[src/rtl/mem_port_arbiter.sv]
// mem_port_arbiter: shares one memory bus between fetch and load/store ports, data port first.
// Optional bus watchdog enabled by defining MEM_ARB_TIMEOUT_EN.
module mem_port_arbiter #(
    parameter int ADDR_W         = 32,
    parameter int TIMEOUT_CYCLES = 255
) (
    input  logic              clk_i,
    input  logic              rst_ni,
    input  logic              iport_req_i,
    input  logic [ADDR_W-1:0] iport_addr_i,
    output logic              iport_ack_o,
    output logic [31:0]       iport_data_o,
    output logic              iport_err_o,
    input  logic              dport_req_i,
    input  logic              dport_we_i,
    input  logic [2:0]        dport_width_i,
    input  logic [ADDR_W-1:0] dport_addr_i,
    input  logic [31:0]       dport_wdata_i,
    output logic              dport_ack_o,
    output logic [31:0]       dport_rdata_o,
    output logic              dport_err_o,
    output logic              bus_req_o,
    output logic              bus_we_o,
    output logic [3:0]        bus_sel_o,
    output logic [ADDR_W-1:0] bus_addr_o,
    output logic [31:0]       bus_wdata_o,
    input  logic              bus_ack_i,
    input  logic [31:0]       bus_rdata_i
);
    localparam logic [1:0] IDLE = 2'd0, I_BUSY = 2'd1, D_BUSY = 2'd2, RESP = 2'd3;
    logic [1:0]  state;
    logic        gnt_d, ld_we, resp_err, d_bad;
    logic [2:0]  ld_w;
    logic [1:0]  ld_a;
    logic [3:0]  d_sel;
    logic [31:0] resp_data, d_wdata, sh, ld_data;
`ifdef MEM_ARB_TIMEOUT_EN
    localparam int CNT_W = $clog2(TIMEOUT_CYCLES + 1);
    logic [CNT_W-1:0] cnt;
`endif
    always_comb begin
        d_bad   = (dport_width_i == 3'b011) || (dport_width_i[2:1] == 2'b11) ||
                  (dport_width_i[1:0] == 2'b01 && dport_addr_i[0]) ||
                  (dport_width_i[1:0] == 2'b10 && dport_addr_i[1:0] != 2'b00);
        d_sel   = dport_width_i[1] ? 4'b1111 :
                  ((dport_width_i[0] ? 4'b0011 : 4'b0001) << dport_addr_i[1:0]);
        d_wdata = dport_width_i[1] ? dport_wdata_i :
                  dport_width_i[0] ? {2{dport_wdata_i[15:0]}} : {4{dport_wdata_i[7:0]}};
        sh      = bus_rdata_i >> {ld_a, 3'b000};
        // width bit 2 marks the unsigned variants, which suppress sign extension
        ld_data = ld_we ? 32'h0 :
                  ld_w[1] ? sh :
                  ld_w[0] ? {{16{~ld_w[2] & sh[15]}}, sh[15:0]} :
                            {{24{~ld_w[2] & sh[7]}}, sh[7:0]};
    end
    assign iport_ack_o   = (state == RESP) && !gnt_d;
    assign dport_ack_o   = (state == RESP) && gnt_d;
    assign iport_data_o  = iport_ack_o ? resp_data : 32'h0;
    assign dport_rdata_o = dport_ack_o ? resp_data : 32'h0;
    assign iport_err_o   = iport_ack_o & resp_err;
    assign dport_err_o   = dport_ack_o & resp_err;
    always_ff @(posedge clk_i or negedge rst_ni) begin
        if (!rst_ni) begin
            state       <= IDLE;
            gnt_d       <= 1'b0;
            ld_we       <= 1'b0;
            ld_w        <= 3'b0;
            ld_a        <= 2'b0;
            resp_data   <= 32'h0;
            resp_err    <= 1'b0;
            bus_req_o   <= 1'b0;
            bus_we_o    <= 1'b0;
            bus_sel_o   <= 4'b0;
            bus_addr_o  <= '0;
            bus_wdata_o <= 32'h0;
`ifdef MEM_ARB_TIMEOUT_EN
            cnt         <= '0;
`endif
        end else begin
            case (state)
                IDLE: begin
                    resp_data <= 32'h0;
                    resp_err  <= 1'b0;
`ifdef MEM_ARB_TIMEOUT_EN
                    cnt       <= '0;
`endif
                    if (dport_req_i) begin
                        gnt_d <= 1'b1;
                        ld_we <= dport_we_i;
                        ld_w  <= dport_width_i;
                        ld_a  <= dport_addr_i[1:0];
                        if (d_bad) begin
                            resp_err <= 1'b1;
                            state    <= RESP;
                        end else begin
                            bus_req_o   <= 1'b1;
                            bus_we_o    <= dport_we_i;
                            bus_sel_o   <= d_sel;
                            bus_addr_o  <= {dport_addr_i[ADDR_W-1:2], 2'b00};
                            bus_wdata_o <= d_wdata;
                            state       <= D_BUSY;
                        end
                    end else if (iport_req_i) begin
                        gnt_d <= 1'b0;
                        if (iport_addr_i[1:0] != 2'b00) begin
                            resp_err <= 1'b1;
                            state    <= RESP;
                        end else begin
                            bus_req_o  <= 1'b1;
                            bus_we_o   <= 1'b0;
                            bus_sel_o  <= 4'b1111;
                            bus_addr_o <= iport_addr_i;
                            state      <= I_BUSY;
                        end
                    end
                end
                I_BUSY, D_BUSY: begin
                    if (bus_ack_i) begin
                        resp_data   <= (state == I_BUSY) ? bus_rdata_i : ld_data;
                        bus_req_o   <= 1'b0;
                        bus_we_o    <= 1'b0;
                        bus_sel_o   <= 4'b0;
                        bus_addr_o  <= '0;
                        bus_wdata_o <= 32'h0;
                        state       <= RESP;
                    end
`ifdef MEM_ARB_TIMEOUT_EN
                    else if (cnt == CNT_W'(TIMEOUT_CYCLES - 1)) begin
                        resp_err    <= 1'b1;
                        bus_req_o   <= 1'b0;
                        bus_we_o    <= 1'b0;
                        bus_sel_o   <= 4'b0;
                        bus_addr_o  <= '0;
                        bus_wdata_o <= 32'h0;
                        state       <= RESP;
                    end else cnt <= cnt + 1'b1;
`endif
                end
                default: state <= IDLE;
            endcase
        end
    end
endmodule

[config.mk]
export PLATFORM = asap7
export DESIGN_NAME = mem_port_arbiter
export DESIGN_NICKNAME = d
export VERILOG_FILES = /design/src/rtl/mem_port_arbiter.sv
export SDC_FILE = /design/constraint.sdc
export NUM_CORES = 1
export LEC_CHECK = 0
export BUFFER_PORTS_ARGS = -buffer_cell BUFx4_ASAP7_75t_R
export CAP_MARGIN = 30
export CORE_MARGIN = 1.2
export CORE_UTILIZATION = 30
export CORNER = WC
export CTS_BUF_LIST = BUFx4_ASAP7_75t_R BUFx8_ASAP7_75t_R
export DETAILED_ROUTE_END_ITERATION = 7
export GPL_TIMING_DRIVEN = 0
export PLACE_DENSITY = 0.56
export SLEW_MARGIN = 20
export SYNTH_ARGS = -nofsm -noshare
export SYNTH_HDL_FRONTEND = slang
export SYNTH_SLANG_ARGS = --single-unit
[constraint.sdc]
# times in ps, capacitances in fF
create_clock -name clk_i -period 580 [get_ports clk_i]
set_input_delay 87 -clock clk_i [delete_from_list [all_inputs] [get_ports clk_i]]
set_output_delay 87 -clock clk_i [all_outputs]
set_load 2 [all_outputs]
# Word-level counts from Yosys, hierarchy flattened
# Index checks and enable logic that the tools add are counted.
# word_totals
ff_bits	112
output_inout_bits	138
wordCells	102
# classes
n_eq_ne	13
shift	2
n_mux	50
bitwise_logic	5
n_reduce_logical	20
# op_table
op	count
2-to-1 mux 32 bit	16
one-hot mux 32 bit (2 select lines)	3
right shift 32 x 5 -> 32 bit	1
2-to-1 mux 4 bit	6
2-to-1 mux 1 bit	16
2-to-1 mux 2 bit	5
inequality test 3 bit, second input constant	3
equality test 2 bit, second input constant	4
one-hot mux 4 bit (2 select lines)	1
AND reduction 2 bit	4
nonzero test 2 bit	4
inequality test 2 bit, second input constant	3
AND reduction 5 bit	1
AND 1 bit	4
equality test 2 x 1 -> 1 bit, second input constant	2
logical AND 1 bit	4
one-hot mux 1 bit (2 select lines)	2
one-hot mux 2 bit (2 select lines)	1
AND reduction 4 bit	1
<< shifter 2 x 2 -> 4 bit	1
equality test 3 x 2 -> 1 bit, second input constant	1
logical OR 1 bit	3
logical NOT 2 bit	1
OR reduction 2 bit	1
other kinds (2)	2

# Logic depth before layout (Yosys ltp)
# Gate-level depths: netlist of the first run.
# logic_depth
word_depth	8
depth_mapped	8
depth_no_buf	5

# Worst setup path before layout of the first run
# OpenSTA, ideal clock, no wires.
# synth_timing
path_kind	flip-flop to flip-flop
from	reg state[0]
to	reg resp_data[21]
setup_time_ps	34.0
arrival_time_ps	396.9
slack_ps	149.1
stages_incl_launch_ff	9
n_path_buf	3
synth_period_minus_slack_ps	430.9
path_cell_list	DFFASRHQNx1 > BUFx12f > INVx4 > OR3x1 > BUFx6f > OR3x1 > AOI211x1 > BUFx6f > OA21x2
# synth_via
elab_chain_cells	4
word_cells_on_any_way	10
cone_classes	3 x eq/ne; 3 x mux; 4 x reduce/logical
# synth_rtl
item	line_no	source
start: declaration	31	logic [1:0] state;
start signal: assignment	64	state <= IDLE;
start signal: assignment	94	state <= RESP;
start signal: assignment	101	state <= D_BUSY;
equality test 2 x 1 -> 1 bit or equality test 2 bit (tied branches)	80, 119	
2-to-1 mux 32 bit or OR reduction 2 bit (tied branches)	119, 80	
2-to-1 mux 32 bit (tied with other cells)	118	if (bus_ack_i) begin
one-hot mux 32 bit (2 select lines) or AND reduction 2 bit (tied branches)	-	
end signal: assignment	119	resp_data <= (state == I_BUSY) ? bus_rdata_i : ld_data;
end: declaration	36	logic [31:0] resp_data, d_wdata, sh, ld_data;
# Several ways; a longest one is shown, not always the timed one. The select of a mux whose other input is x is not followed.
# A chain may end at the register's enable or synchronous reset.

# Worst setup path after layout of the first run
# layout_timing
from	reg state[1]
to	out dport_rdata_o[9]
# layout_via
elab_chain_cells	3
# layout_rtl
item	line_no	source
equality test 2 bit	57	assign dport_ack_o = (state == RESP) && gnt_d;
logical AND 1 bit	57	
2-to-1 mux 32 bit	59	assign dport_rdata_o = dport_ack_o ? resp_data : 32'h0;
end: declaration	20	output logic [31:0] dport_rdata_o,
# Every way passes these cells.

==> reports/metrics.csv, run 1 <==
metric,value,unit
outcome,finished clean,
hpwl,2.53,mm
clock_latency,101,ps
cts.sinks,112,
crit_path_start_kind,flip-flop,
grt_pass1_vias,8203,
die_h,21.0,µm
layout_min_cycle_time,560,ps
grt_overflow_total,0,
rows,68,
drt_pass1_iterations,4,
cp.required,493,ps
synthCells,791,
r2r-start,state[0],
seq_area_frac_synth,40.7,%
path_max_fanout,10,
tns,0,ps
yosys_warnings,1,
core_area,341,µm²
max_freq,1790,MHz
maxSlewHeadroom,54.7,%
ios,275,
fin_hold_ws,18.8,ps
cts.htree.levels,3,
routed_wl,3.16,mm
cp_common_cell,BUFx3,
antenna-diode-count,0,
min-delay-start,iport_addr_i[29],
critPathMaxStageDelay,101,ps
crit_chain,BUFx3 > OR3x1 > BUFx2 > BUFx3 > NOR2x1 > BUFx4,
final_nets,1328,
cts_tree,built,
fillers,1860,
gp_congestion,0.549,
rr_endpoint,resp_data[26],
hold_depth,3,
cts_made_buffers,9,
power,1.01,mW
synth_area_leaders,"DFFASRHQNx1, NOR2x1, AO21x1",
synth_top_area_share,40.7,%
hold_violations,0,
min_path_type,primary input to flip-flop,
end_kind,output pin,
post_cts.repair.setup_buffers,0,
place.port_buffers,272,
dieWidth,21.0,µm
setup_violations,0,
syn2layout_area_growth,38.3,%
path_clk_slew,52,ps
die-area,443,µm²
worstHoldEndpoint,bus_addr_o[29],
netlist_area,104,µm²
drive_gt1_share,43.6,%
yosysUniqueCellTypes,29,
powerDensity,7000,nW/µm²
synth_seq_cells,112,
peakVddDrop,2.06,mV
routedWlPerCell,2.38,µm
mostFrequentLayoutCell,BUFx4,
vias,8744,
slew_viol_final,0,
final_cell_count_no_fill,1332,
path_class,flip-flop to output pin,
worst_clock_skew,7.52,ps
grt_setup_unrepaired,true,
antenna_left,0,
dp.cells,1312,
start_util,30.6,%
drc,0,
synth.avg_cell_area,0.132,µm²
grt_first_pass_wirelength,4.69,mm
clockBufferDepth,2,
r2r_cells,8,
r2r_slack,101,ps
drtIter0Drc,222,
grt_max_degree,50,
period_share,96.5,%
track_usage,8.55,%
critPathArrivalTime,473,ps
layout_common_cells,"BUFx4, DFFASRHQNx1, TIEHIx1",
cts_root_buf,BUFx4,
yosys.area.top_type,DFFASRHQNx1,
viasPerCell,6.56,
maxCapViolCount,0,
power_leakage,1840,nW
cp_slowest_cell,DFFASRHQNx1,
tightest_slew,145,ps
## power breakdown
part / total, mW / internal [mW] / switching, mW
sequential: 0.290 / 0.233 / 0.0575
clock: 0.0971 / 0.0332 / 0.0638
combinational: 0.623 / 0.309 / 0.312
## synthesized netlist by cell type
| cell | count |
|---|---|
| AND2x2 | 68 |
| AND3x1 | 3 |
| AND5x1 | 1 |
| AO21x1 | 73 |
| AO221x1 | 8 |
| AO32x1 | 39 |
| AOI211x1 | 2 |
| AOI21x1 | 40 |
| AOI22x1 | 11 |
| BUFx12f | 3 |
| BUFx2 | 76 |
| BUFx3 | 8 |
| BUFx4f | 3 |
| BUFx6f | 3 |
| DFFASRHQNx1 | 112 |
| INVx1 | 101 |
| INVx4 | 2 |
| NAND2x1 | 38 |
| NOR2x1 | 76 |
| OA211x2 | 18 |
| OA21x2 | 27 |
| OA31x2 | 1 |
| OAI21x1 | 12 |
| OAI22x1 | 37 |
| OR2x2 | 18 |
| OR3x1 | 8 |
| OR4x1 | 1 |
| OR5x1 | 1 |
| TIEHIx1 | 1 |
## flip-flops by register name (all words and copies together) (netlist names)
name,flops
resp_err,1
gnt_d,1
ld_a,2
ld_we,1
bus_we_o,1
ld_w,3
resp_data,32
bus_addr_o,32
bus_req_o,1
state,2
bus_sel_o,4
bus_wdata_o,32
## stage by stage
| step | worst slack [ps] | utilization (%) | instance area (µm²) |
|---|---|---|---|
| floorplan | 149 | - | 109 |
| CTS | 1.12 | 42.2 | 144 |
| finish | 20.2 | 42.3 | 144 |
| detailed placement | 108 | 41.6 | 142 |
| global placement | 107 | 41.3 | 141 |
| global route | -3.49 | 42.3 | 144 |
## area by class of cell
cell class	count	area, µm²	area share (%)
plain buffers	93	8.05	5.58
clock buffers	11	1.20	0.829
clock inverters	5	0.685	0.475
inverters	103	4.59	3.18
multi-input cells	482	49.4	34.2
flip-flops and latches	112	42.5	29.4
well taps	136	3.97	2.75
tie cells	112	4.90	3.40
repair buffers	278	29.0	20.1
## repair_timing
item	CTS	global route
endpoints found under the hold margin	25	0
setup endpoints to repair	23	49
gates resized for setup	4	7
hold buffers	4	0
pin swaps	0	0
gates cloned	0	0
## critical path: cells and delay by family, from the launching register on
family	cells	cell delay, ps
simple gates	2	68
flops	1	101
buf+inv	4	198
## logic make-up after synthesis
| kind of cell | synth area share (%) |
|---|---|
| AOI/OAI and AO/OA | 29.3 |
| buffers and inverters | 11.9 |
| DFF | 40.7 |
| other | 0.0419 |
| and+or+nand+nor | 18.0 |
## routing by layer
layer	vias up	wire (µm)	global-route usage (%)
M6	0	0	0
M4	132	420	5.16
M2	4759	1230	19.0
M3	532	1380	15.7
M5	4	126	2.19
M1	3317	-	-
M7	-	0	0
## worst max-delay path by stage
| stage | startpoint | end | slack [ps] | depth (start not counted) |
|---|---|---|---|---|
| floorplan | state[0] | resp_data[21] | 149 | 8 |
| finish | state[1] | dport_rdata_o[9] | 20 | 6 |
| detailed placement | state[0] | resp_data[26] | 108 | 8 |
| CTS | state[1] | iport_data_o[26] | 1 | 6 |
| global placement | state[0] | resp_data[29] | 107 | 8 |
| global route | state[1] | dport_rdata_o[9] | -3 | 6 |
Note: power is estimated with default switching activity, not from simulation.
==> run 2, diff against run 1 <==
CORE_UTILIZATION = 40   (was 30)
PLACE_DENSITY = 0.69   (was 0.56)
==> run 2 against run 1 <==
Compared with the run above:
- design area is 0.36% lower
- hold slack got worse by 3.6 ps
- total power about the same
- via count barely moved
- largest cell class unchanged
- routed wire length fell by 8.2%
- clock skew increased by 0.59 ps
- first-iteration DRC count rose by 19%
- core utilization up 14 points
- count of clock-buffer cells in the layout unchanged
- worst setup slack lost 0.45 ps
- combinational power hardly changed
- die area is 22% lower
==> reports/metrics.csv, run 2 (same netlist as run 1, synthesis figures left out) <==
metric,value,unit,change
layout_common_cells,"BUFx4, DFFASRHQNx1, TIEHIx1",,unchanged
cts_root_buf,BUFx4,,unchanged
layout_min_cycle_time,560,ps,about the same
path_max_fanout,10,,unchanged
critPathMaxStageDelay,102,ps,was 101 ps
setup_violations,0,,unchanged
post_cts.repair.setup_buffers,0,,unchanged
path_depth,6,,unchanged
viasPerCell,6.65,,was 6.56
ios,275,,unchanged
maxSlewHeadroom,53.0,%,was 54.7%
reg_top3,"bus_addr_o (32), bus_wdata_o (32), resp_data (32)",,unchanged
powerDensity,7030,nW/µm²,was 7000 nW/µm²
cts_made_buffers,9,,unchanged
path_buf_inv,4,,unchanged
power,1.01,mW,about the same
slew_viol_final,0,,unchanged
fin_hold_ws,15.2,ps,was 18.8 ps
clock_latency,100,ps,was 101 ps
start_util,40.7,%,was 30.6%
setup_slack,19.7,ps,was 20.2 ps
routedWlPerCell,2.21,µm,was 2.38 µm
die-area,344,µm²,was 443 µm²
crit_path_start_kind,flip-flop,,unchanged
power_leakage,1850,nW,was 1840 nW
maxCapViolCount,0,,unchanged
fillers,1507,,was 1860
crit_chain,BUFx3 > OR3x1 > BUFx2 > BUFx4f > NOR2x1 > BUFx4,,was BUFx3 > OR3x1 > BUFx2 > BUFx3 > NOR2x1 > BUFx4
cp.required,493,ps,about the same
cts.sinks,112,,unchanged
r2r_slack,99,ps,was 101 ps
final_nets,1329,,was 1328
place_ws,111,ps,was 108 ps
die_h,18.5,µm,was 21.0 µm
gp_congestion,0.559,,was 0.549
vias,8743,,was 8744
grt_pass1_vias,8255,,was 8203
worst_clock_skew,8.10,ps,was 7.52 ps
drt_pass1_iterations,5,,was 4
multi_input_area,49.4,µm²,unchanged
core_area,256,µm²,was 341 µm²
clockBufferDepth,2,,unchanged
cts.htree.levels,3,,unchanged
r2r-start,state[0],,unchanged
syn2layout_area_growth,37.8,%,was 38.3%
path_class,flip-flop to output pin,,unchanged
peakVddDrop,3.63,mV,was 2.06 mV
crit_end,dport_rdata_o[2],,was dport_rdata_o[9]
final-seq-area,42.5,µm²,unchanged
max_freq,1780,MHz,was 1790 MHz
grt_setup_unrepaired,true,,unchanged
antenna_left,0,,unchanged
crit_family,buffers and inverters,,unchanged
outcome,finished clean,,unchanged
antenna-diode-count,0,,unchanged
period_share,96.6,%,was 96.5%
rr_endpoint,resp_data[22],,was resp_data[26]
critPathArrivalTime,473,ps,about the same
grt_overflow_total,0,,unchanged
hold_violations,0,,unchanged
drtIter0Drc,265,,was 222
end_kind,output pin,,unchanged
drc,0,,unchanged
rows,59,,was 68
tightest_slew,150,ps,was 145 ps
track_usage,10.1,%,was 8.55%
grt_first_pass_wirelength,4.44,mm,was 4.69 mm
crit_start,state[1],,unchanged
dieWidth,18.5,µm,was 21.0 µm
final_cell_count_no_fill,1315,,was 1332
place.port_buffers,272,,unchanged
drive_gt1_share,43.6,%,about the same
r2r_cells,8,,unchanged
min_path_type,primary input to asynchronous set/reset pin,,was primary input to flip-flop
cts_tree,built,,unchanged
mostFrequentLayoutCell,BUFx4,,unchanged
grt_max_degree,38,,was 50
hpwl,2.34,mm,was 2.53 mm
path_clk_slew,50,ps,was 52 ps
dp.cells,1295,,was 1312
cp_slowest_cell,DFFASRHQNx1,,unchanged
routed_wl,2.90,mm,was 3.16 mm
## run 2: what timing repair did
item                                    CTS  global route
hold buffers                              4             0
endpoints found under the hold margin    23             0
gates resized for setup                   2             8
gates cloned                              0             0
endpoints found under the setup margin    7            58
pin swaps                                 0             0
## run 2: where the power goes
group          total (mW)  internal [mW]  leakage (nW)  switching, mW
registers           0.289          0.233           230         0.0563
logic               0.620          0.309          1580          0.310
clock network       0.101         0.0366          32.1         0.0647
## run 2: how the worst min path moves through the flow
stage	startpoint	to	cells after the start
final	rst_ni	ld_we	3
after global routing	rst_ni	ld_we	3
after CTS	rst_ni	ld_we	3
after detailed placement	bus_addr_o[12]	bus_addr_o[12]	1
after global placement	bus_addr_o[8]	bus_addr_o[8]	1
after floorplan	rst_ni	bus_addr_o[0]	0
## run 2: through the flow
step           utilization, %  instance area (µm²)  TNS [ps]
5_1_grt                  56.1                  144     -16.5
3_3_place_gp             54.7                  140         0
6_report                 56.1                  144         0
4_1_cts                  56.0                  144         0
3_5_place_dp             55.1                  141         0
2_1_floorplan               -                  109         0
## run 2: layout make-up
| type | instances | area share [%] |
|---|---|---|
| tie cells | 112 | 3.41 |
| plain buffers | 93 | 5.58 |
| multi-input cells | 482 | 34.4 |
| clock buffers | 11 | 0.883 |
| flip-flops and latches | 112 | 29.5 |
| repair buffers | 279 | 20.2 |
| well taps | 118 | 2.39 |
| clock inverters | 5 | 0.406 |
| inverters | 103 | 3.20 |
## run 2: metal layers
layer | wire, µm | share of wire [%] | track usage (%)
M5 | 137 | 4.7 | 3.18
M7 | 0 | 0 | 0
M3 | 1340 | 46 | 19.6
M2 | 1080 | 37 | 22.4
M4 | 338 | 12 | 4.51
M6 | 0 | 0 | 0
## run 2: tightest hold or removal path, delay by kind of cell
kind                   cells  cell delay, ps
buffers and inverters      3              71
==> run 3, diff against run 2 <==
CORE_UTILIZATION = 53   (was 40)
PLACE_DENSITY = 0.86   (was 0.69)
==> run 3 against run 2 <==
Compared with the run above:
- final cell count fell by 1.4%
- critical endpoint is now iport_data_o[20]
- hold slack gained 5.4 ps
- clock power down 11%
- sequential share of layout area grew 0.21 points
- largest cell class unchanged
- via count increased by 0.37%
- largest power group unchanged
- first-iteration DRC count decreased by 26%
- total power down 1.4%
- register-to-register slack improved by 2 ps
- clock skew is 0.72 ps higher
- die area shrank 22%
- core utilization is 18 points higher
- count of clock-buffer cells in the layout is 1 lower
==> reports/metrics.csv, run 3 (same netlist as run 1, synthesis figures left out) <==
metric,value,unit,change
gp_congestion,0.598,,was 0.559
reg_top3,"bus_addr_o (32), bus_wdata_o (32), resp_data (32)",,unchanged
cts_tree,built,,unchanged
crit_chain,BUFx3 > OR3x1 > BUFx2 > BUFx2 > NOR2x1 > BUFx4,,was BUFx3 > OR3x1 > BUFx2 > BUFx4f > NOR2x1 > BUFx4
power_leakage,1830,nW,was 1850 nW
drt_pass1_iterations,4,,was 5
core_area,192,µm²,was 256 µm²
min_path_type,primary input to flip-flop,,was primary input to asynchronous set/reset pin
end_kind,output pin,,unchanged
routed_wl,2.80,mm,was 2.90 mm
critPathMaxStageDelay,101,ps,was 102 ps
setup_violations,0,,unchanged
clockBufferDepth,2,,unchanged
worst_clock_skew,8.82,ps,was 8.10 ps
maxSlewHeadroom,55.4,%,was 53.0%
hpwl,2.28,mm,was 2.34 mm
fin_hold_ws,20.6,ps,was 15.2 ps
peakVddDrop,2.64,mV,was 3.63 mV
max_freq,1760,MHz,was 1780 MHz
rows,51,,was 59
cp.required,493,ps,about the same
tightest_slew,143,ps,was 150 ps
die_h,16.4,µm,was 18.5 µm
drive_gt1_share,43.5,%,was 43.6%
tns,0,ps,unchanged
period_share,98.1,%,was 96.6%
cts_made_buffers,9,,unchanged
cp_common_cell,BUFx2,,
cts.sinks,112,,unchanged
hold_violations,0,,unchanged
die-area,270,µm²,was 344 µm²
layout_common_cells,"BUFx4, DFFASRHQNx1, TIEHIx1",,unchanged
slew_viol_final,0,,unchanged
antenna-diode-count,0,,unchanged
path_class,flip-flop to output pin,,unchanged
grt_first_pass_wirelength,4.32,mm,was 4.44 mm
outcome,finished clean,,unchanged
track_usage,12.6,%,was 10.1%
powerDensity,6980,nW/µm²,was 7030 nW/µm²
cp_slowest_cell,DFFASRHQNx1,,unchanged
crit_path_start_kind,flip-flop,,unchanged
utilization,74.4,%,was 56.1%
drc,0,,unchanged
path_clk_slew,50,ps,about the same
final_cell_count_no_fill,1297,,was 1315
setup_slack,11.1,ps,was 19.7 ps
grt_overflow_total,0,,unchanged
grt_pass1_vias,8480,,was 8255
dp.cells,1278,,was 1295
syn2layout_area_growth,36.8,%,was 37.8%
vias,8775,,was 8743
layout_min_cycle_time,569,ps,was 560 ps
drtIter0Drc,195,,was 265
routedWlPerCell,2.16,µm,was 2.21 µm
viasPerCell,6.77,,was 6.65
dieWidth,16.4,µm,was 18.5 µm
antenna_left,0,,unchanged
ios,275,,unchanged
place.port_buffers,272,,unchanged
cts.htree.levels,3,,unchanged
final_nets,1327,,was 1329
multi_input_area,49.4,µm²,unchanged
critPathArrivalTime,482,ps,was 473 ps
place_ws,113,ps,was 111 ps
crit_family,buffers and inverters,,unchanged
place_area,141,µm²,about the same
path_buf_inv,4,,unchanged
fillers,1083,,was 1507
grt_max_degree,45,,was 38
fin_area,143,µm²,was 144 µm²
path_max_fanout,10,,unchanged
start_util,54.4,%,was 40.7%
grt_setup_unrepaired,true,,unchanged
maxCapViolCount,0,,unchanged
cts_root_buf,BUFx4,,unchanged
power,997,µW,was 1.01 mW
post_cts.repair.setup_buffers,0,,unchanged
final-seq-area,42.5,µm²,unchanged
clock_latency,100,ps,about the same
mostFrequentLayoutCell,BUFx4,,unchanged
==> run 3: worst paths after layout <==
kind	slack [ps]	from	cells after the start	endpoint
min reg2reg	82	bus_addr_o[6]	1	bus_addr_o[6]
max reg2reg	101	state[0]	8	resp_data[28]
min in group asynchronous	21	rst_ni	3	bus_addr_o[20]
min	21	iport_req_i	3	state[1]
max	11	state[1]	6	iport_data_o[20]
max in group asynchronous	441	rst_ni	4	resp_data[2]
==> run 3: cell type report <==
class	count	share of cell area, %
tie cells	112	3.43
clock buffers	10	0.715
well taps	102	2.08
clock inverters	6	0.511
inverters	103	3.22
multi-input cells	482	34.6
repair buffers	277	20.2
plain buffers	93	5.52
flip-flops and latches	112	29.8
==> run 3: per-layer routing <==
metal  wire, µm  GRT usage [%]  up-vias
M7            0              0        -
M6            0              0        0
M5          147           3.73        0
M4          453           6.77      167
M3         1340           25.7      749
M2          858           25.5     4544
M1            -              -     3315
==> run 3: worst register-to-register path: cells and delay by family (launching register included) <==
kind | cells | stage delay (ps)
compound gates | 2 | 107
simple gates | 2 | 95
flops | 1 | 107
buf+inv | 4 | 143
==> run 3: power breakdown <==
part           total [mW]  switching (mW)  internal [mW]
logic               0.617           0.308          0.307
clock network      0.0900          0.0611         0.0289
registers           0.290          0.0569          0.233
total               0.997           0.426          0.569
==> run 3: timing repair <==
item                                    in CTS  in global routing
endpoints found under the setup margin       0                 60
hold endpoints to repair                    32                  9
gates resized for setup                      0                  4
hold buffers                                 1                  2
